`src/rtl/mem_bus_arbiter_if.sv`:
```
// ---------------------------------------------------------------------------
// mem_bus_arbiter_if
//   Bundles every handshake and RAM-bus signal of mem_bus_arbiter.
//   master : arbiter view (takes requests and ram_rdata; drives ready, rdata
//            and the RAM control/address/write-data lines)
//   slave  : environment view (the IF/MEM requesters plus the RAM)
//   Signals:
//     inst_req/inst_addr -> inst_rdata/inst_ready        fetch port
//     data_req/data_we/data_addr/data_wdata
//                        -> data_rdata/data_ready        load/store port
//     ram_ce/ram_we/ram_addr/ram_wdata <- ram_rdata      single-ported RAM
// ---------------------------------------------------------------------------
interface mem_bus_arbiter_if #(
    parameter int ADDR_W = 32,
    parameter int DATA_W = 32
);
    logic              inst_req;
    logic [ADDR_W-1:0] inst_addr;
    logic [DATA_W-1:0] inst_rdata;
    logic              inst_ready;

    logic              data_req;
    logic              data_we;
    logic [ADDR_W-1:0] data_addr;
    logic [DATA_W-1:0] data_wdata;
    logic [DATA_W-1:0] data_rdata;
    logic              data_ready;

    logic              ram_ce;
    logic              ram_we;
    logic [ADDR_W-1:0] ram_addr;
    logic [DATA_W-1:0] ram_wdata;
    logic [DATA_W-1:0] ram_rdata;

    modport master (
        input  inst_req, inst_addr,
        input  data_req, data_we, data_addr, data_wdata,
        input  ram_rdata,
        output inst_rdata, inst_ready,
        output data_rdata, data_ready,
        output ram_ce, ram_we, ram_addr, ram_wdata
    );

    modport slave (
        output inst_req, inst_addr,
        output data_req, data_we, data_addr, data_wdata,
        output ram_rdata,
        input  inst_rdata, inst_ready,
        input  data_rdata, data_ready,
        input  ram_ce, ram_we, ram_addr, ram_wdata
    );
endinterface

```
`src/rtl/mem_bus_arbiter.sv`:
```
// ---------------------------------------------------------------------------
// mem_bus_arbiter
//   Shares one single-ported RAM between instruction fetch and load/store.
//   A request seen in IDLE is latched, held on the RAM for RAM_LATENCY BUSY
//   cycles, then completed in a RESP cycle with a one-cycle ready pulse.
//   Every access returns through IDLE, so back-to-back accesses cost
//   RAM_LATENCY+2 cycles.
//   Ports:
//     clk  - clock
//     rst  - synchronous reset, active-high
//     bus  - mem_bus_arbiter_if.master (requester handshakes + RAM bus)
//   Parameters: ADDR_W, DATA_W, RAM_LATENCY (1..4)
//   Build option: define MEM_ARB_ROUND_ROBIN_EN to alternate grants when both
//   requesters contend; otherwise data always wins over instruction.
// ---------------------------------------------------------------------------
module mem_bus_arbiter #(
    parameter int ADDR_W      = 32,
    parameter int DATA_W      = 32,
    parameter int RAM_LATENCY = 1
) (
    input  logic               clk,
    input  logic               rst,
    mem_bus_arbiter_if.master  bus
);
    typedef enum logic [1:0] {ST_IDLE, ST_BUSY, ST_RESP} state_t;
    typedef enum logic {OWN_INST, OWN_DATA} owner_t;

    localparam int            CNT_W    = 3;
    localparam logic [CNT_W-1:0] CNT_LAST = CNT_W'(RAM_LATENCY - 1);

    state_t            state_q;
    owner_t            owner_q;
    logic [CNT_W-1:0]  cnt_q;
    logic              ram_ce_q;
    logic              ram_we_q;
    logic [ADDR_W-1:0] ram_addr_q;
    logic [DATA_W-1:0] ram_wdata_q;
    logic              inst_ready_q;
    logic              data_ready_q;
    logic [DATA_W-1:0] inst_rdata_q;
    logic [DATA_W-1:0] data_rdata_q;
`ifdef MEM_ARB_ROUND_ROBIN_EN
    owner_t            last_grant_q;
`endif

    logic   grant_data_d;
    owner_t owner_d;

    // Grant decision, only consumed in IDLE when at least one request is up.
    always_comb begin
        grant_data_d = bus.data_req;
`ifdef MEM_ARB_ROUND_ROBIN_EN
        if (bus.inst_req && bus.data_req) begin
            grant_data_d = (last_grant_q == OWN_INST);
        end
`endif
    end

    assign owner_d = grant_data_d ? OWN_DATA : OWN_INST;

    always_ff @(posedge clk) begin
        if (rst) begin
            state_q      <= ST_IDLE;
            owner_q      <= OWN_INST;
            cnt_q        <= '0;
            ram_ce_q     <= 1'b0;
            ram_we_q     <= 1'b0;
            ram_addr_q   <= '0;
            ram_wdata_q  <= '0;
            inst_ready_q <= 1'b0;
            data_ready_q <= 1'b0;
            inst_rdata_q <= '0;
            data_rdata_q <= '0;
`ifdef MEM_ARB_ROUND_ROBIN_EN
            last_grant_q <= OWN_INST;
`endif
        end else begin
            case (state_q)
                ST_IDLE: begin
                    if (bus.inst_req || bus.data_req) begin
                        state_q     <= ST_BUSY;
                        owner_q     <= owner_d;
                        cnt_q       <= '0;
                        ram_ce_q    <= 1'b1;
                        // Write strobe only for the first BUSY cycle of a store.
                        ram_we_q    <= grant_data_d && bus.data_we;
                        ram_addr_q  <= grant_data_d ? bus.data_addr : bus.inst_addr;
                        ram_wdata_q <= grant_data_d ? bus.data_wdata : '0;
`ifdef MEM_ARB_ROUND_ROBIN_EN
                        last_grant_q <= owner_d;
`endif
                    end
                end
                ST_BUSY: begin
                    ram_we_q <= 1'b0;
                    cnt_q    <= cnt_q + 1'b1;
                    if (cnt_q == CNT_LAST) begin
                        state_q <= ST_RESP;
                        // Ready is registered so it is high exactly in RESP.
                        if (owner_q == OWN_DATA) begin
                            data_ready_q <= 1'b1;
                        end else begin
                            inst_ready_q <= 1'b1;
                        end
                    end
                end
                ST_RESP: begin
                    state_q      <= ST_IDLE;
                    ram_ce_q     <= 1'b0;
                    inst_ready_q <= 1'b0;
                    data_ready_q <= 1'b0;
                    if (owner_q == OWN_DATA) begin
                        data_rdata_q <= bus.ram_rdata;
                    end else begin
                        inst_rdata_q <= bus.ram_rdata;
                    end
                end
                default: state_q <= ST_IDLE;
            endcase
        end
    end

    assign bus.ram_ce     = ram_ce_q;
    assign bus.ram_we     = ram_we_q;
    assign bus.ram_addr   = ram_addr_q;
    assign bus.ram_wdata  = ram_wdata_q;
    assign bus.inst_ready = inst_ready_q;
    assign bus.data_ready = data_ready_q;

    // During RESP the owner sees RAM data directly; otherwise the held copy.
    assign bus.inst_rdata = (state_q == ST_RESP && owner_q == OWN_INST) ? bus.ram_rdata
                                                                        : inst_rdata_q;
    assign bus.data_rdata = (state_q == ST_RESP && owner_q == OWN_DATA) ? bus.ram_rdata
                                                                        : data_rdata_q;
endmodule

```
`src/flat_wrapper.sv`:
```
// flat-port wrapper written by rule: the top's interface ports become plain ports
module mem_bus_arbiter_flat 
#(
    parameter int ADDR_W      = 32,
    parameter int DATA_W      = 32,
    parameter int RAM_LATENCY = 1
)
  (clk, rst, bus_inst_req, bus_inst_addr, bus_data_req, bus_data_we, bus_data_addr, bus_data_wdata, bus_ram_rdata, bus_inst_rdata, bus_inst_ready, bus_data_rdata, bus_data_ready, bus_ram_ce, bus_ram_we, bus_ram_addr, bus_ram_wdata);
  mem_bus_arbiter_if #(.ADDR_W(ADDR_W), .DATA_W(DATA_W)) bus_i ();
  input  logic clk;
  input  logic rst;
  input wire logic [$bits(bus_i.inst_req)-1:0] bus_inst_req;
  input wire logic [$bits(bus_i.inst_addr)-1:0] bus_inst_addr;
  input wire logic [$bits(bus_i.data_req)-1:0] bus_data_req;
  input wire logic [$bits(bus_i.data_we)-1:0] bus_data_we;
  input wire logic [$bits(bus_i.data_addr)-1:0] bus_data_addr;
  input wire logic [$bits(bus_i.data_wdata)-1:0] bus_data_wdata;
  input wire logic [$bits(bus_i.ram_rdata)-1:0] bus_ram_rdata;
  output wire logic [$bits(bus_i.inst_rdata)-1:0] bus_inst_rdata;
  output wire logic [$bits(bus_i.inst_ready)-1:0] bus_inst_ready;
  output wire logic [$bits(bus_i.data_rdata)-1:0] bus_data_rdata;
  output wire logic [$bits(bus_i.data_ready)-1:0] bus_data_ready;
  output wire logic [$bits(bus_i.ram_ce)-1:0] bus_ram_ce;
  output wire logic [$bits(bus_i.ram_we)-1:0] bus_ram_we;
  output wire logic [$bits(bus_i.ram_addr)-1:0] bus_ram_addr;
  output wire logic [$bits(bus_i.ram_wdata)-1:0] bus_ram_wdata;
  assign bus_i.inst_req = bus_inst_req;
  assign bus_i.inst_addr = bus_inst_addr;
  assign bus_i.data_req = bus_data_req;
  assign bus_i.data_we = bus_data_we;
  assign bus_i.data_addr = bus_data_addr;
  assign bus_i.data_wdata = bus_data_wdata;
  assign bus_i.ram_rdata = bus_ram_rdata;
  assign bus_inst_rdata = bus_i.inst_rdata;
  assign bus_inst_ready = bus_i.inst_ready;
  assign bus_data_rdata = bus_i.data_rdata;
  assign bus_data_ready = bus_i.data_ready;
  assign bus_ram_ce = bus_i.ram_ce;
  assign bus_ram_we = bus_i.ram_we;
  assign bus_ram_addr = bus_i.ram_addr;
  assign bus_ram_wdata = bus_i.ram_wdata;
  mem_bus_arbiter #(.ADDR_W(ADDR_W), .DATA_W(DATA_W), .RAM_LATENCY(RAM_LATENCY)) u_core (.clk(clk), .rst(rst), .bus(bus_i));
endmodule
```
`config.mk`:
```
export PLATFORM = asap7
export DESIGN_NAME = mem_bus_arbiter_flat
export DESIGN_NICKNAME = d
export VERILOG_FILES = /design/src/rtl/mem_bus_arbiter_if.sv /design/src/rtl/mem_bus_arbiter.sv /design/src/flat_wrapper.sv
export SDC_FILE = /design/constraint.sdc
export NUM_CORES = 1
export LEC_CHECK = 0
export BUFFER_PORTS_ARGS = -buffer_cell BUFx2_ASAP7_75t_R
export CORE_MARGIN = 2.5
export CORE_UTILIZATION = 46
export CORNER = TC
export DETAILED_ROUTE_END_ITERATION = 10
export GPL_TIMING_DRIVEN = 0
export HOLD_SLACK_MARGIN = 5.0
export PLACE_DENSITY = 0.84
export SYNTH_ARGS = -nofsm -noshare
export SYNTH_HDL_FRONTEND = slang
export SYNTH_SLANG_ARGS = --single-unit
```
`constraint.sdc`:
```
# times in ps, capacitances in fF
create_clock -name clk -period 253 [get_ports clk]
set_input_delay 50.6 -clock clk [delete_from_list [all_inputs] [get_ports clk]]
set_output_delay 50.6 -clock clk [all_outputs]
set_load 0.5 [all_outputs]
```
==> results of run 1 <==
-- Yosys cell counts --
cell | number | area, um2
AND3x1 | 3 | 0.262
BUFx3 | 11 | 0.962
OAI22x1 | 2 | 0.292
INVx2 | 1 | 0.0583
AOI211x1 | 64 | 11.2
OR2x6 | 1 | 0.175
BUFx4f | 8 | 0.933
OR2x2 | 1 | 0.0875
OA211x2 | 64 | 7.46
INVx1 | 107 | 4.68
OR4x1 | 1 | 0.102
BUFx12f | 1 | 0.262
OA21x2 | 33 | 3.37
BUFx6f | 7 | 1.02
AND2x4 | 1 | 0.146
DFFHQNx1 | 138 | 40.2
NAND3x1 | 1 | 0.160
AO221x1 | 1 | 0.146
AND2x2 | 36 | 3.15
OR3x1 | 3 | 0.262
NAND2x2 | 1 | 0.146
AO32x1 | 33 | 3.85
NAND2x1 | 67 | 5.86
AO21x1 | 3 | 0.262
AND4x1 | 2 | 0.204
NOR2x1 | 34 | 2.97
AOI21x1 | 34 | 3.97
BUFx2 | 35 | 2.55
-- where the power goes --
group / switching [uW] / total, uW / leakage (uW) / internal (uW)
clock: 267 / 636 / 0.00726 / 369
sequential: 28.7 / 752 / 0.0307 / 723
combinational: 190 / 416 / 0.0943 / 226
-- per-stage QoR --
stage,cells,area (um2),setup slack [ps],hold WS (ps)
after detailed placement,1059,118,-43.9,52.7
final,1171,133,-103,8.99
after floorplan,693,95.4,-6.33,51.0
after CTS,1137,130,-104,5.13
after global routing,1171,133,-114,5.04
after global placement,1059,118,-43.7,53.0
-- area by class of cell --
| class | instances | share of cell area |
|---|---|---|
| multi-input combinational | 385 | 0.341 |
| clock inverter | 7 | 0.00484 |
| tap | 104 | 0.0229 |
| buffer | 62 | 0.0578 |
| inverter | 108 | 0.0358 |
| sequential | 138 | 0.303 |
| clock buffer | 25 | 0.0338 |
| timing repair buffer | 342 | 0.201 |
-- worst max-delay path, cell delays in order, from the launching register on --
cell and delay, ps:
DFFHQNx1 56, BUFx6f 23, OR3x1 30, BUFx6f 25, BUFx12f 23, BUFx12f 20
OA21x2 25, BUFx3 18
-- layout by cell type (no fill, tap or decap), types with 13 or more instances in the layout --
master	instances
AOI211x1	64
DFFHQNx1	138
NOR2x1	16
AOI21x1	34
AND2x2	36
BUFx10	19
OA211x2	64
NAND2x1	66
BUFx3	64
NOR2x2	18
BUFx2	308
INVx1	106
BUFx6f	13
AO32x1	33
OA21x2	33
BUFx12f	14
-- path summary, 6_finish.rpt --
check / to / slack [ps] / cells past startpoint / from
worst max-delay path: bus_data_rdata[18] / -103 / 7 / u_core.state_q[1]
worst min-delay path: u_core.bus.ram_addr[17] / 9 / 4 / bus_inst_addr[17]
worst max register to register: u_core.bus.ram_addr[11] / 5 / 6 / u_core.state_q[0]
worst min register to register: u_core.bus.data_ready / 53 / 1 / u_core.bus.data_ready
-- state kept, by name, indices dropped and copies added (netlist names) --
signal and flops:
u_core.state_q 2, u_core.bus.inst_ready 1, u_core.inst_rdata_q 32, u_core.bus.data_ready 1, u_core.bus.ram_we 1, u_core.bus.ram_addr 32, u_core.cnt_q 3, u_core.owner_q 1
u_core.bus.ram_ce 1, u_core.data_rdata_q 32, u_core.bus.ram_wdata 32
-- what timing repair did --
action | CTS | global route
setup buffers | 6 | 1
endpoints found under the hold margin | 66 | 33
pin swaps | 2 | 4
cloned | 6 | 0
hold buffers | 34 | 33
gates resized for setup | 103 | 9
endpoints found under the setup margin | 64 | 78
-- layer usage --
layer  share of wire  vias to the layer above  global-route usage  wire [um]
M7                 0                        -                   0          0
M6                 0                        0                   0          0
M5             0.089                        0              0.0485        250
M4              0.14                      163              0.0531        381
M3              0.43                      571               0.156       1210
M2              0.35                     4046               0.176        977
M1                 -                     3087                   -          -
-- logic make-up after synthesis --
kind of cell	count (synthesis)	synth area share
AND/OR/NAND/NOR	151	0.143
buffers and inverters	170	0.110
AO/OA/AOI/OAI	234	0.322
flip-flops	138	0.425
==> impl_metrics.env, run 1 <==
export IMPL_io_pins=265
export IMPL_maxSlewHeadroom=0.797
export IMPL_startpoint_type="flip-flop"
export IMPL_worstSkewPairLatency_ps=82
export IMPL_io_buffers=262
export IMPL_crit_required_ps=202
export IMPL_die_area_um2=375
export IMPL_total_power_uw=1800
export IMPL_synth_cell_types=28
export IMPL_fin_tns_setup_ps=-6327
export IMPL_postRouteAntennaNets=0
export IMPL_overflow=0
export IMPL_drcViolationCount=0
export IMPL_outcome="finished with violations"
export IMPL_fillers=1003
export IMPL_syn_mean_instance_area_um2=0.137
export IMPL_wl_mm=2.82
export IMPL_final_period_utilization=1.41
export IMPL_syn_nets=826
export IMPL_die_y_um=19.4
export IMPL_skew_ps=4.95
export IMPL_max_cap_violations=0
export IMPL_clkTransAtPathRegs_ps=15
export IMPL_grt_max_degree=17
export IMPL_cts_tree="built"
export IMPL_syn_inst=693
export IMPL_clockBufferDepth=2
export IMPL_via_count=7867
export IMPL_rsz0062_at_grt="yes"
export IMPL_initial_core_util=0.472
export IMPL_critPathCaptureType="primary output"
export IMPL_grt_usage=0.0874
export IMPL_p_leak_uw=0.132
export IMPL_wl_per_cell_um=2.40
export IMPL_ys_seq_area_frac=0.425
export IMPL_crit_type="reg -> out"
export IMPL_worst_slack_ps=-103
export IMPL_crit_arrival_ps=305
export IMPL_place_gp_congestion=0.556
export IMPL_cts_root_buf="BUFx4"
export IMPL_cts_sinks=138
export IMPL_htree_num_levels=4
export IMPL_cp_max_fo=10
export IMPL_num_antenna_cells=0
export IMPL_syn_cell_area_um2=94.8
export IMPL_max_vdd_ir_drop_v=0.00664
export IMPL_first_global_vias=7334
export IMPL_core_um2=201
export IMPL_multiInputGateArea_um2=45.2
export IMPL_hold_path_class="in -> reg"
export IMPL_min_period_ps=356
export IMPL_power_density_mw_per_mm2=13600
export IMPL_layout_drive_gt1_share=0.557
export IMPL_dr_pass1_iters=4
export IMPL_num_nets_final=1187
export IMPL_setup_viol=64
export IMPL_rows=52
export IMPL_synth_seq_cells=138
export IMPL_grt_pass1_wl_mm=4.08
export IMPL_yosysWarnings=1
export IMPL_seq_area_um2=40.2
export IMPL_final_hold_violation_count=0
export IMPL_hpwl_mm=2.14
export IMPL_area_growth_pct=39.9
export IMPL_cts_buffers_inserted=17
export IMPL_dr_first_iter_drc_count=171
export IMPL_finalMaxSlewViolations=0
export IMPL_die_w_um=19.4
export IMPL_worstMarginPinSlew_ps=65.1
export IMPL_fmax_ghz=2.81
export IMPL_via_per_inst=6.72
export IMPL_final_core_util=0.660
export IMPL_violations="setup timing"
Power figures use the tool's default switching activity.
==> run 2: changes to the inputs <==
--- a/config.mk
+++ b/config.mk
@@ -12,7 +12,7 @@
 export DETAILED_ROUTE_END_ITERATION = 10
 export GPL_TIMING_DRIVEN = 0
 export HOLD_SLACK_MARGIN = 5.0
-export PLACE_DENSITY = 0.84
+export PLACE_DENSITY = 0.89
 export SYNTH_ARGS = -nofsm -noshare
 export SYNTH_HDL_FRONTEND = slang
 export SYNTH_SLANG_ARGS = --single-unit
==> run 2 against run 1 <==
Effect of this change:
- the run still ends with setup timing unresolved
- final cell count increased by 0.34%
- critical endpoint is now bus_inst_rdata[4]
- first-iteration DRC count increased by 33%
- critical path depth unchanged
- worst setup slack improved by 1.5 ps
- sequential cell count unchanged
==> impl_metrics.env, run 2 (synthesis gave the netlist of run 1 again) <==
export IMPL_violations="setup timing"
export IMPL_rsz0062_at_grt="yes"
export IMPL_layout_drive_gt1_share=0.553
export IMPL_final_cell_mix="BUFx2 (307), DFFHQNx1 (138), INVx1 (106)"
export IMPL_cp_max_fo=8
export IMPL_place_gp_congestion=0.559
export IMPL_via_per_inst=6.66
export IMPL_max_cap_violations=0
export IMPL_cts_sinks=138
export IMPL_outcome="finished with violations"
export IMPL_critPathCaptureType="primary output"
export IMPL_min_period_ps=354
export IMPL_num_antenna_cells=0
export IMPL_cts_root_buf="BUFx4"
export IMPL_postRouteAntennaNets=0
export IMPL_grt_pass1_wl_mm=4.05
export IMPL_io_pins=265
export IMPL_maxSlewHeadroom=0.803
export IMPL_final_period_utilization=1.40
export IMPL_hold_start="bus_inst_addr[20]"
export IMPL_startpoint_type="flip-flop"
export IMPL_crit_type="reg -> out"
export IMPL_place_worst_setup_slack_ps=-43.8
export IMPL_final_area_um2=133
export IMPL_worst_slack_ps=-101
export IMPL_finalMaxSlewViolations=0
export IMPL_die_y_um=19.4
export IMPL_grt_max_degree=17
export IMPL_via_count=7828
export IMPL_first_global_vias=7353
export IMPL_dr_first_iter_drc_count=228
export IMPL_overflow=0
export IMPL_crit_arrival_ps=304
export IMPL_hpwl_mm=2.15
export IMPL_clockBufferDepth=2
export IMPL_initial_core_util=0.472
export IMPL_core_um2=201
export IMPL_cts_tree="built"
export IMPL_cts_buffers_inserted=17
export IMPL_dr_pass1_iters=4
export IMPL_io_buffers=262
export IMPL_fmax_ghz=2.82
export IMPL_r2r_start="u_core.state_q[0]"
export IMPL_final_hold_violation_count=0
export IMPL_max_vdd_ir_drop_v=0.00591
export IMPL_post_dp_cell_area_um2=118
export IMPL_wl_mm=2.83
export IMPL_total_power_uw=1840
export IMPL_die_area_um2=375
export IMPL_critPathLaunch="u_core.state_q[1]"
export IMPL_drcViolationCount=0
export IMPL_hold_ws_ps=8.50
export IMPL_p_leak_uw=0.133
export IMPL_rows=52
export IMPL_num_nets_final=1191
export IMPL_worstSkewPairLatency_ps=82
export IMPL_worstMarginPinSlew_ps=63.0
export IMPL_crit_required_ps=202
export IMPL_hold_path_class="in -> reg"
export IMPL_skew_ps=4.60
export IMPL_setup_viol=64
export IMPL_final_common_cell="BUFx2"
export IMPL_grt_usage=0.0867
export IMPL_power_density_mw_per_mm2=13900
export IMPL_wl_per_cell_um=2.41
export IMPL_htree_num_levels=4
export IMPL_area_growth_pct=40.2
export IMPL_die_w_um=19.4
export IMPL_fin_tns_setup_ps=-6296
export IMPL_clkTransAtPathRegs_ps=16
-- run 2: final timing paths --
kind         slack, ps                      end  depth (start not counted)
max               -101        bus_inst_rdata[4]                          7
min                  9  u_core.bus.ram_addr[20]                          4
max reg2reg          7          u_core.cnt_q[1]                          6
min reg2reg         52    u_core.bus.data_ready                          1
-- run 2: worst max-delay path, cell delays in order, from the launching register on --
cell and delay (ps):
DFFHQNx1 56, BUFx6f 23, OR3x1 31, BUFx6f 25, BUFx12f 26, BUFx12f 22
AOI21x1 13, BUFx3 19
-- run 2: area by class of cell --
cell class | count | area, um2
Buffer | 62 | 7.67
Clock buffer | 25 | 4.90
Clock inverter | 7 | 0.583
Fill cell | 946 | 68.0
Inverter | 108 | 4.75
Multi-Input combinational cell | 385 | 44.8
Sequential cell | 138 | 40.2
Tap cell | 104 | 3.03
Timing Repair Buffer | 346 | 26.9
-- run 2: repair_timing --
action / 4_1_cts / 5_1_grt
pin swaps: 1 / 5
setup buffers: 6 / 1
endpoints found under the hold margin: 66 / 36
gates resized for setup: 97 / 12
gates cloned: 5 / 0
hold buffers: 34 / 38
endpoints found under the setup margin: 64 / 71
-- run 2: through the flow --
step / utilization / cells
floorplan: - / 693
global placement: 0.585 / 1059
detailed placement: 0.585 / 1059
CTS: 0.645 / 1136
global route: 0.662 / 1175
finish: 0.662 / 1175
-- run 2: power breakdown --
group / total (uW) / leakage, uW / internal [uW] / switching, uW
registers: 752 / 0.0307 / 723 / 28.8
logic: 416 / 0.0942 / 227 / 188
clock network: 673 / 0.00788 / 407 / 267
-- run 2: metal layers --
metal,vias up,GRT usage,wire length [um]
M4,152,0.0607,413
M5,0,0.0486,251
M3,520,0.154,1210
M7,-,0,0
M6,0,0,0
M1,3095,-,-
M2,4061,0.167,960
